## src/rtl/nlc_result_serializer.sv

```systemverilog
// ============================================================================
// nlc_result_serializer
// ----------------------------------------------------------------------------
// Receiving end of the NLC_wrapper output handshake. A full NUM_CH-channel
// x_lin frame is captured on an srdyi_port pulse and then streamed one channel
// per beat (channel 0 first) over a valid/ready handshake. A frame arriving
// while the previous one is still draining is dropped and flagged on a sticky
// overrun bit. A frame arriving on the very beat that retires the last channel
// is accepted back-to-back with no idle bubble.
//
// Optional build macro:
//   NLC_SER_FRAME_TAG_EN - adds frame_tag_o_port, an 8-bit count of captured
//                          frames (wraps mod 256), valid alongside srdyo_port.
//
// Ports:
//   clk_port          in   1          clock, rising edge
//   reset_port        in   1          synchronous active-high reset
//   srdyi_port        in   1          frame-valid pulse from NLC srdyo_port
//   x_lin_bus_i_port  in   NUM_CH*DW  flattened frame, ch n at [n*DW +: DW]
//   drdyi_port        in   1          downstream ready
//   ovr_clr_i_port    in   1          clears the sticky overrun flag
//   x_lin_o_port      out  DW         current channel sample (registered)
//   ch_idx_o_port     out  IDXW       channel index of x_lin_o_port
//   srdyo_port        out  1          output beat valid
//   last_o_port       out  1          high with the beat of channel NUM_CH-1
//   busy_o_port       out  1          frame buffer occupied
//   overrun_o_port    out  1          sticky overrun flag
//   frame_tag_o_port  out  8          captured-frame tag (macro only)
// ============================================================================
module nlc_result_serializer #(
    parameter int NUM_CH = 16,
    parameter int DW     = 21,
    parameter int IDXW   = 4
) (
    input  logic                 clk_port,
    input  logic                 reset_port,
    input  logic                 srdyi_port,
    input  logic [NUM_CH*DW-1:0] x_lin_bus_i_port,
    input  logic                 drdyi_port,
    input  logic                 ovr_clr_i_port,
    output logic [DW-1:0]        x_lin_o_port,
    output logic [IDXW-1:0]      ch_idx_o_port,
    output logic                 srdyo_port,
    output logic                 last_o_port,
    output logic                 busy_o_port,
    output logic                 overrun_o_port
`ifdef NLC_SER_FRAME_TAG_EN
    ,
    output logic [7:0]           frame_tag_o_port
`endif
);

    typedef enum logic {
        ST_IDLE = 1'b0,
        ST_SEND = 1'b1
    } state_t;

    state_t            state;
    state_t            state_nxt;
    logic [DW-1:0]     frame_buf [NUM_CH];
    logic [IDXW-1:0]   idx;
    logic [IDXW-1:0]   idx_inc;
    logic              at_last;
    logic              xfer;
    logic              capture;
    logic              drop;

    // ------------------------------------------------------------------------
    // Handshake decode
    // ------------------------------------------------------------------------
    // NOTE: every always_comb output gets a default first, so no path through
    // the block can leave a value unassigned and infer a latch.
    always_comb begin
        at_last = 1'b0;
        xfer    = 1'b0;
        capture = 1'b0;
        drop    = 1'b0;
        idx_inc = idx + IDXW'(1);

        at_last = (state == ST_SEND) && (idx == IDXW'(NUM_CH - 1));
        xfer    = (state == ST_SEND) && drdyi_port;
        // A new frame is only accepted into an empty buffer, or on the edge
        // that retires the final channel (back-to-back, no bubble).
        capture = srdyi_port && ((state == ST_IDLE) || (xfer && at_last));
        // Anything else arriving while busy is lost.
        drop    = srdyi_port && !capture;
    end

    // ------------------------------------------------------------------------
    // FSM
    // ------------------------------------------------------------------------
    // NOTE: sequential state uses non-blocking assignments so every register
    // samples pre-edge values regardless of block ordering.
    always_ff @(posedge clk_port) begin
        if (reset_port) begin
            state <= ST_IDLE;
        end else begin
            state <= state_nxt;
        end
    end

    always_comb begin
        state_nxt = state;
        case (state)
            ST_IDLE: if (capture) state_nxt = ST_SEND;
            ST_SEND: if (xfer && at_last && !capture) state_nxt = ST_IDLE;
            default: state_nxt = ST_IDLE;
        endcase
    end

    // ------------------------------------------------------------------------
    // Frame buffer
    // ------------------------------------------------------------------------
    // NOTE: the buffer array carries no reset; validity is tracked by the FSM,
    // so clearing the storage itself would only cost reset fan-out.
    always_ff @(posedge clk_port) begin
        if (capture && !reset_port) begin
            for (int c = 0; c < NUM_CH; c++) begin
                frame_buf[c] <= x_lin_bus_i_port[c*DW +: DW];
            end
        end
    end

    // ------------------------------------------------------------------------
    // Index, registered sample and overrun flag
    // ------------------------------------------------------------------------
    // x_lin_o_port is loaded with the sample for the index it will carry next,
    // so data and index always move together and simply hold under stall.
    always_ff @(posedge clk_port) begin
        if (reset_port) begin
            idx            <= '0;
            x_lin_o_port   <= '0;
            overrun_o_port <= 1'b0;
        end else begin
            if (capture) begin
                idx          <= '0;
                x_lin_o_port <= x_lin_bus_i_port[DW-1:0];
            end else if (xfer) begin
                if (at_last) begin
                    idx          <= '0;
                    x_lin_o_port <= '0;
                end else begin
                    idx          <= idx_inc;
                    x_lin_o_port <= frame_buf[idx_inc];
                end
            end

            // Set has priority over clear.
            if (drop) begin
                overrun_o_port <= 1'b1;
            end else if (ovr_clr_i_port) begin
                overrun_o_port <= 1'b0;
            end
        end
    end

`ifdef NLC_SER_FRAME_TAG_EN
    always_ff @(posedge clk_port) begin
        if (reset_port) begin
            frame_tag_o_port <= 8'd0;
        end else if (capture) begin
            frame_tag_o_port <= frame_tag_o_port + 8'd1;
        end
    end
`endif

    assign srdyo_port    = (state == ST_SEND);
    assign busy_o_port   = (state == ST_SEND);
    assign last_o_port   = at_last;
    assign ch_idx_o_port = idx;

endmodule

```

## config.mk

```make
export PLATFORM = asap7
export DESIGN_NAME = nlc_result_serializer
export DESIGN_NICKNAME = d
export VERILOG_FILES = /design/src/rtl/nlc_result_serializer.sv
export SDC_FILE = /design/constraint.sdc
export NUM_CORES = 1
export LEC_CHECK = 0
export BUFFER_PORTS_ARGS = -buffer_cell BUFx2_ASAP7_75t_R
export CAP_MARGIN = 20
export CORE_ASPECT_RATIO = 0.75
export CORE_MARGIN = 3
export CORE_UTILIZATION = 51
export CORNER = BC
export DETAILED_ROUTE_END_ITERATION = 10
export PLACE_DENSITY = 0.79
export SLEW_MARGIN = 20
export SYNTH_ARGS = -nofsm -noshare
export SYNTH_HDL_FRONTEND = slang
export SYNTH_SLANG_ARGS = --single-unit
```

## constraint.sdc

```tcl
# times in ps, capacitances in fF
create_clock -name clk_port -period 220 [get_ports clk_port]
set_input_delay 0 -clock clk_port [delete_from_list [all_inputs] [get_ports clk_port]]
set_output_delay 0 -clock clk_port [all_outputs]
set_load 3 [all_outputs]
```

# Yosys cells after proc, flatten, opt, wreduce, memory -nomap -nowiden
# Memory sizes are Yosys's and may differ from the RTL's.
# Index checks and enable logic that the tools add are counted.
[word_totals]
ff_bits = 27
out_inout_bits = 29
elab_cells = 32
ram_bits = 336
mem_count = 1
[memory_table]
columns = ["memory", "depth", "word_bits", "rd", "rd_clocked_by_memory_dff", "wr", "line", "rtl"]
rows = [
  ["frame_buf", 16, 21, 1, 0, 16, "60", "logic [DW-1:0] frame_buf [NUM_CH];"],
]
[classes]
add_sub_neg = 1
muxes = 11
eq_ne = 1
n_reduce_logical = 13
n_bitwise = 1
[ops]
columns = ["operator", "count"]
rows = [
  ["$mux 21", 3],
  ["$logic_and 1x1->1", 7],
  ["$mux 1", 6],
  ["$add 4x1->4 const B", 1],
  ["$eq 4x4->1 const B", 1],
  ["$mux 4", 1],
  ["$reduce_bool 2->1", 2],
  ["$logic_not 1->1", 2],
  ["$pmux 1 s2", 1],
  ["$reduce_or 2->1", 1],
  ["$logic_or 1x1->1", 1],
  ["$not 1->1", 1],
]

# Longest topological paths before layout
# Gate-level depths: netlist of the first run.
[depth]
depth_word = 9
depth_mapped = 9

# Worst setup path after synthesis of the first run
# OpenSTA, ideal clock, no wires.
[synth_timing]
path_type = "flip-flop to flip-flop"
start = "register idx[2], in the netlist ch_idx_o_port[2]"
end = "memory frame_buf[4][0]"
required_time_ps = 204.9
period_less_slack_ps = 218.2
n_path_buf = 5
arrival_ps = 203.1
stages_incl_launch_ff = 10
slack_ps = 1.8
cell_sequence = "DFFHQNx1 -> BUFx6f -> OR4x1 -> OAI21x1 -> AND3x1 -> BUFx6f -> BUFx12f -> BUFx12f -> BUFx6f -> AO21x1"
[synth_rtl]
columns = ["item", "line", "rtl"]
rows = [
  ["start, declared", "61", "logic [IDXW-1:0] idx;"],
  ["start signal, assigned", "143", "idx <= idx_inc;"],
  ["end, declared", "60", ""],
]

# Worst setup path after layout of the first run
[layout_timing]
start = "register idx[1], in the netlist ch_idx_o_port[1]"
end = "register x_lin_o_port[4]"
[layout_between]
elab_chain_len = 6
word_cells_on_any_way = 11
cone_classes = "add/sub (1); eq/ne (1); mux (3); reduce/logical (5); memory (1)"
[layout_lines]
columns = ["item", "line", "rtl"]
rows = [
  ["branches (longest 6 deep; another with $mem_v2 16x21)", "-", ""],
  ["end signal, assigned", "137", "x_lin_o_port <= x_lin_bus_i_port[DW-1:0];"],
  ["end signal, assigned", "144", "x_lin_o_port <= frame_buf[idx_inc];"],
  ["end, declared", "41", "output logic [DW-1:0] x_lin_o_port,"],
]
# Parallel ways; which one is timed is not known. The select of a mux whose other input is x is not followed.
# A chain may end at the register's enable or synchronous reset.

==> impl_metrics.csv, run 1 <==
group,metric,value,unit
status,status,"complete, but fails checks",
status,violations,"negative hold slack, negative setup slack",
drt,wl_per_cell,2.845,µm
drt,dr.pass1.iters,4,
sta,finalWorstSetupSlack,-6.661,ps
setup_path,endpoint,"x_lin_o_port[4]",
cells_and_area,nNetsFinal,3522,
yosys,yosysUniqueCellTypes,30,
setup_path,arrival,292,ps
sta,period_needed,226.7,ps
sta,fin_worst_skew,9.780,ps
clocking,cts_buffer_depth,3,
power,internal_power,5279,µW
global_route,grt_pass1_vias,19030,
clocking,cts_sinks,363,
yosys,syn_area,238.5,µm²
min_path,min_path_type,"in -> reg",
yosys,synthCells,1788,
cells_and_area,fin_cells,3329,
yosys,yosys.area_share.simple,18.60,%
drt,drc,0,
sta,worst_slew_pin_slew,75.57,ps
place,io_buffers,369,
sta,finalHoldWorstSlack,-37.30,ps
setup_path,cpMostUsedCell,"BUFx6f",
setup_path,startpoint_type,"flop",
drt,vias_per_cell,7.197,
yosys,synth_adder_area_share,0,%
cells_and_area,syn_to_final_growth,49.62,%
power,switching_share,29.23,%
clocking,cts_root_buf,"BUFx8",
yosys,synth_comb_area_leader,"compound AO/OA/AOI/OAI gates",
setup_path,rr_endpoint,"x_lin_o_port[4]",
sta,finalHoldViolations,239,
floorplanning,dieArea,765.9,µm²
floorplanning,start_util,52.19,%
floorplanning,coreArea,457.1,µm²
power,power.leakage,0.2197,µW
setup_path,crit_cells,8,
place,hpwl,6039,µm
global_route,grt_overflow,0,
cells_and_area,insertedDiodeCount,0,
power,irDropWorstVdd,11.22,mV
drt,drtAntennaViolNets,0,
global_route,grt_max_degree,47,
setup_path,cp_top_family,"simple AND/OR/NAND/NOR gates",
power,p_sw,2180,µW
cells_and_area,nFillCells,1801,
sta,report.final.slew_viol_count,0,
clocking,cts.clk_slew.worst_paths,17,ps
clocking,cts_tree,"built",
yosys,synth-compound-area-share,28.06,%
floorplanning,die_h,24.73,µm
setup_path,cp-end-kind,"flop",
setup_path,r2r_start,"ch_idx_o_port[1]",
global_route,grt_pass1_wl,11480,µm
sta,clock.fmax,4.412,GHz
yosys,synthXorXnorAreaFrac,0.2017,%
yosys,ys_seq_area_share,44.38,%
clocking,clk_latency,73,ps
yosys,syn_avg_cell_area,0.1334,µm²
setup_path,crit_type,"reg -> reg",
setup_path,worstPathMaxFanout,6,
yosys,yosys_warnings,1,
setup_path,path_buf_inv,3,
power,p_total,7460,µW
drt,routed_wirelength,9472,µm
yosys,synth_nets,2129,
global_route,track_usage,12.09,%
clocking,cts_buffers,19,
place,place_inst,2254,
drt,first_iter_violations,613,
floorplanning,row_count,68,
power,power_density,20900,nW/µm²
setup_path,critPathLaunch,"ch_idx_o_port[1]",
job,drv_cap,0,
sta,slew-limit-headroom,76.38,%
yosys,ys_ff_latch,363,
setup_path,cpPeakStageDelay,53,ps
sta,min_period_over_period,103.0,%
floorplanning,ios,370,
setup_path,crit_path_cell_trace,"BUFx6f -> BUFx6f -> NOR3x2 -> OR2x6 -> BUFx6f -> OR4x1 -> AO32x1 -> AO32x1",
floorplanning,die_w,30.97,µm
cells_and_area,drive_gt1_share,53.34,%
clocking,cts_htree_levels,1,
setup_path,critPathSlowestCell,"DFFHQNx3",
power,pwr-share-seq,47.3,%
drt,num_vias,23960,
setup_path,r2r_slack,-7,ps
setup_path,reg2regPathDepth,8,
power,p_comb_share,28.0,%
setup_path,critPathRequiredTime,286,ps
sta,rsz0062_at_grt,"true",
power,power_frac_clock,24.7,%
place,routabilityCongestion,0.6326,
sta,finalSetupViolations,38,
[cell type report]
cell class / count / area [µm²] / area share, %
timing repair buffer: 1525 / 120.7 / 33.83
multi-input combinational: 1143 / 112.9 / 31.64
inverter: 129 / 5.672 / 1.589
clock inverter: 7 / 0.6124 / 0.1716
clock buffer: 26 / 7.057 / 1.977
sequential: 363 / 105.9 / 29.68
tap: 136 / 3.966 / 1.111
[synth_stat cells]
cell type	instances	area share (%)
XNOR2x2	3	0.20
DFFHQNx1	363	44
BUFx12f	2	0.22
BUFx2	88	2.7
OR3x1	33	1.2
AND4x1	14	0.60
AND3x1	24	0.88
OR4x1	12	0.51
BUFx6f	39	2.4
AOI21x1	9	0.44
OR2x2	9	0.33
AO32x1	72	3.5
NOR2x1	341	13
BUFx4f	11	0.54
NOR3x1	1	0.067
OA211x2	60	2.9
AO22x1	8	0.44
INVx1	128	2.3
NAND2x1	62	2.3
AOI211x1	9	0.66
OAI21x1	39	1.9
OAI22x1	13	0.79
OA31x2	12	1.1
AND2x2	6	0.22
INVx2	1	0.024
AO221x1	11	0.67
OA22x2	31	1.9
BUFx3	15	0.55
OA21x2	9	0.39
AO21x1	363	13
[repair_timing]
item	CTS	global route
setup endpoints to repair	4	156
pin swaps	2	21
hold buffers	459	556
cloned	0	8
setup buffers	2	17
resized for setup	2	54
endpoints found under the hold margin	363	363
[layer usage]
metal	GRT usage [%]	routed length, µm
M2	24.93	2911
M3	22.17	4382
M4	7.270	1481
M5	5.241	690
M6	0	5
M7	0	0
[how the worst min path moves through the flow]
stage / start / endpoint / slack, ps / cells past startpoint
2_1_floorplan: reset_port / busy_o_port / -5 / 1
3_3_place_gp: reset_port / busy_o_port / 14 / 2
3_5_place_dp: reset_port / busy_o_port / 15 / 2
4_1_cts: x_lin_bus_i_port[211] / frame_buf[10][1] / -58 / 2
5_1_grt: x_lin_bus_i_port[308] / frame_buf[14][14] / -38 / 4
6_report: x_lin_bus_i_port[308] / frame_buf[14][14] / -37 / 4
[worst min-delay path, stage by stage]
cell and delay (ps):
BUFx2 11, BUFx2 12, BUFx2 12, AO21x1 14
[through the flow]
stage	TNS [ps]	hold WS, ps	setup WS (ps)	area [µm²]	util (%)
global placement	-12.84	14.27	-3.908	268.7	58.79
floorplan	0	-5.266	1.804	238.5	-
detailed placement	-12.11	14.72	-4.291	268.7	58.79
finish	-83.39	-37.30	-6.661	356.9	78.08
CTS	0	-57.59	0.2790	310.1	67.85
global route	-126.3	-37.65	-8.697	356.9	78.08
[layout by cell type (no fill, tap or decap), types with 31 or more instances in the layout]
cell      Yosys  routed
BUFx2        88    1388
AO21x1      363     362
DFFHQNx1    363     360
NOR2x1      341     341
INVx1       128     127
AO32x1       72      72
OA211x2      60      60
BUFx3        15      57
NAND2x1      62      56
BUFx6f       39      51
OAI21x1      39      39
OR3x1        33      33
OA22x2       31      31
[power by group through the flow]
stage | Clock (µW) | Combinational [µW] | Sequential (µW)
floorplan | 0 | 1250 | 3520
global placement | 0 | 1560 | 3580
detailed placement | 0 | 1570 | 3580
CTS | 1820 | 1760 | 3510
global route | 1900 | 2150 | 3540
finish | 1850 | 2090 | 3530
[kinds of logic (layout without fill, tap and decap cells)]
family,Yosys count,in the layout
AO/OA/AOI/OAI,636,636
AND/OR/NAND/NOR,502,503
flip-flops,363,363
buffers and inverters,284,1687
XOR/XNOR,3,4
[state kept, by name, summed over array words and instances, names as in the netlist]
signal          count
busy_o_port         1
ch_idx_o_port       4
frame_buf         336
overrun_o_port      1
x_lin_o_port       21
Note: power is estimated with default switching activity, not from simulation.
==> run 2, diff against run 1 <==
ABC_AREA = 1   (was default)
CORE_UTILIZATION = 52   (was 51)
==> run 2 against run 1 <==
The run still ends with negative hold slack, negative setup slack unresolved. Wire length grew 6.9%. Synthesized cell count grew 24%. Sequential share of layout area shrank 3.7 points. Global-route usage shrank 0.95 points. Count of clock-buffer cells in the layout grew 4. Largest cell class is now multi-input combinational cells. Largest power group unchanged.
==> impl_metrics.csv, run 2 <==
group,metric,value,unit
drt,drc,0,
setup_path,startpoint_type,"flop",
sta,report.final.slew_viol_count,0,
sta,worst_slew_pin_slew,97.52,ps
place,io_buffers,369,
yosys,yosys_warnings,1,
cells_and_area,final_cell_mix,"BUFx2 (1584), NAND2x1 (590), OAI21x1 (451), DFFHQNx1 (361), INVx1 (311)",
place,pre_cts_slack,-6.328,ps
power,pwr-share-seq,46.2,%
clocking,cts_buffers,19,
cells_and_area,insertedDiodeCount,0,
cells_and_area,syn_to_final_growth,47.92,%
place,hpwl,6133,µm
setup_path,worstPathMaxFanout,23,
drt,vias_per_cell,6.630,
yosys,yosysMostFrequentCell,"NAND2x1",
clocking,cts_htree_levels,1,
cells_and_area,largest-register,"frame_buf",
setup_path,r2r_slack,-18,ps
setup_path,reg2regPathDepth,10,
floorplanning,coreArea,523.7,µm²
sta,finalHoldViolations,187,
floorplanning,dieArea,846.2,µm²
sta,finalWorstSetupSlack,-18.39,ps
cells_and_area,nNetsFinal,4117,
global_route,grt_max_degree,43,
status,violations,"negative hold slack, negative setup slack",
yosys,ys_seq_area_share,38.35,%
status,status,"complete, but fails checks",
setup_path,path_buf_inv,3,
floorplanning,die_w,32.60,µm
yosys,synth_common_cells,"NAND2x1 (596), OAI21x1 (451), DFFHQNx1 (363), INVx1 (316), AOI21x1 (138)",
cells_and_area,drive_gt1_share,46.82,%
power,p_total,7633,µW
setup_path,cpPeakStageDelay,51,ps
power,irDropWorstVdd,11.97,mV
power,p_comb_share,27.7,%
yosys,synth_nets,2566,
yosys,synth_flop_cell,"DFFHQNx1",
sta,rsz0062_at_grt,"true",
clocking,cts_root_buf,"BUFx8",
setup_path,crit_type,"reg -> reg",
cells_and_area,nFillCells,2109,
setup_path,critPathRequiredTime,285,ps
cells_and_area,final_cell_area,408.3,µm²
sta,finalSetupViolations,244,
place,postPlaceCellArea,308.3,µm²
sta,fin_worst_skew,9.709,ps
yosys,syn_avg_cell_area,0.1241,µm²
floorplanning,start_util,52.71,%
yosys,synth_top_cell_by_area,"DFFHQNx1",
power,p_sw,2421,µW
power,switching_share,31.71,%
drt,drtAntennaViolNets,0,
drt,dr.pass1.iters,4,
sta,period_needed,238.4,ps
cells_and_area,final_common_cell,"BUFx2",
global_route,grt_overflow,0,
yosys,synth_top_area_share,38.35,%
yosys,syn_area,276.0,µm²
sta,min_period_over_period,108.4,%
power,power_density,18690,nW/µm²
setup_path,crit_path_cell_trace,"NOR2x2 -> NAND2x2 -> INVx2 -> AO21x2 -> NAND2x2 -> NOR2x2 -> BUFx6f -> BUFx12f -> NAND2x1 -> OAI21x1",
power,power_frac_clock,26.0,%
job,drv_cap,0,
cells_and_area,largest_register_ffs,336,
drt,routed_wirelength,10120,µm
setup_path,crit_cells,10,
drt,wl_per_cell,2.550,µm
clocking,clk_latency,75,ps
drt,first_iter_violations,439,
yosys,synthCells,2225,
sta,slew-limit-headroom,69.53,%
clocking,cts.clk_slew.worst_paths,19,ps
power,internal_power,5212,µW
min_path,hold_depth,5,
setup_path,arrival,303,ps
global_route,grt_pass1_wl,11940,µm
yosys,ys_ff_latch,363,
yosys,yosysUniqueCellTypes,22,
sta,finalSetupTns,-1180,ps
floorplanning,row_count,73,
min_path,min_path_type,"in -> reg",
clocking,cts_tree,"built",
setup_path,cp-end-kind,"flop",
power,power.leakage,0.2480,µW
global_route,track_usage,11.15,%
sta,clock.fmax,4.195,GHz
drt,num_vias,26320,
place,routabilityCongestion,0.5879,
yosys,synthArstFlopShare,0,%
clocking,cts_sinks,363,
yosys,yosys-top-cells-area,"DFFHQNx1 (38%), OAI21x1 (19%), NAND2x1 (19%)",
setup_path,cp_top_family,"simple AND/OR/NAND/NOR gates",
sta,finalHoldWorstSlack,-34.20,ps
clocking,cts_buffer_depth,3,
floorplanning,die_h,25.95,µm
global_route,grt_pass1_vias,21210,
floorplanning,ios,370,
setup_path,critPathSlowestCell,"DFFHQNx3",
run 2: cell count changes after synthesis, moves of 39 or more:
cell | before | now
AO21x1 | 363 | 27
OA211x2 | 60 | 0
BUFx6f | 39 | 0
NAND2x1 | 62 | 596
AOI21x1 | 9 | 138
NAND3x1 | 0 | 40
OAI21x1 | 39 | 451
NOR2x1 | 341 | 69
AO32x1 | 72 | 0
INVx1 | 128 | 316
run 2: per-stage QoR:
stage	util [%]	std cells	hold slack, ps
2_1_floorplan	-	2225	2.968
5_1_grt	77.97	3970	-37.17
6_report	77.97	3970	-34.20
3_3_place_gp	58.88	2721	16.14
4_1_cts	68.47	3304	-57.60
3_5_place_dp	58.88	2721	16.43
run 2: worst paths after layout:
kind,from,end
hold / removal,x_lin_bus_i_port[257],frame_buf[12][5]
setup reg to reg,ch_idx_o_port[0],frame_buf[12][10]
setup / recovery,ch_idx_o_port[0],frame_buf[12][10]
hold reg to reg,frame_buf[8][15],frame_buf[8][15]
run 2: routing by layer:
layer | share of wire [%] | GRT usage [%] | routed length, µm
M6 | 0.030 | 0 | 3
M3 | 49 | 21.35 | 4980
M5 | 8.5 | 5.959 | 864
M4 | 13 | 5.279 | 1331
M2 | 29 | 22.20 | 2920
M7 | 0.22 | 0 | 22
run 2: power groups by stage:
stage               logic (µW)  registers [µW]  clock network (µW)
floorplan                 1240            3540                   0
global placement          1520            3580                   0
detailed placement        1540            3580                   0
CTS                       1770            3510                1960
global route              2190            3540                2030
finish                    2120            3530                1990
run 2: layout make-up:
type                    instances  area, µm²  share of cell area [%]
clock buffers                  30      8.209                   2.010
clock inverters                 2     0.2187                 0.05356
inverters                     316      13.91                   3.407
multi-input cells            1399      145.6                   35.66
flip-flops and latches        363      105.9                   25.94
well taps                     183      5.336                   1.307
repair buffers               1677      129.1                   31.63
run 2: repair_timing:
| action | 4_1_cts | 5_1_grt |
|---|---|---|
| gates resized for setup | 34 | 23 |
| endpoints found under the setup margin | 99 | 296 |
| hold endpoints to repair | 363 | 363 |
| hold buffers | 551 | 664 |
| gates cloned | 0 | 2 |
| setup buffers | 0 | 0 |
run 2: cell families after synthesis:
group                  Yosys count  synth area share [%]
AND/OR/NAND/NOR                750                 25.39
AO/OA/AOI/OAI                  646                 26.98
buffers and inverters          463                 9.111
flip-flops                     363                 38.35
XOR/XNOR                         3                0.1743
run 2: worst reg2reg max path: cells and delay by family (launching register included):
kind	cells	stage delay, ps
and+or+nand+nor	5	83
AOI/OAI and AO/OA	2	31
DFF	1	51
buffers and inverters	3	68
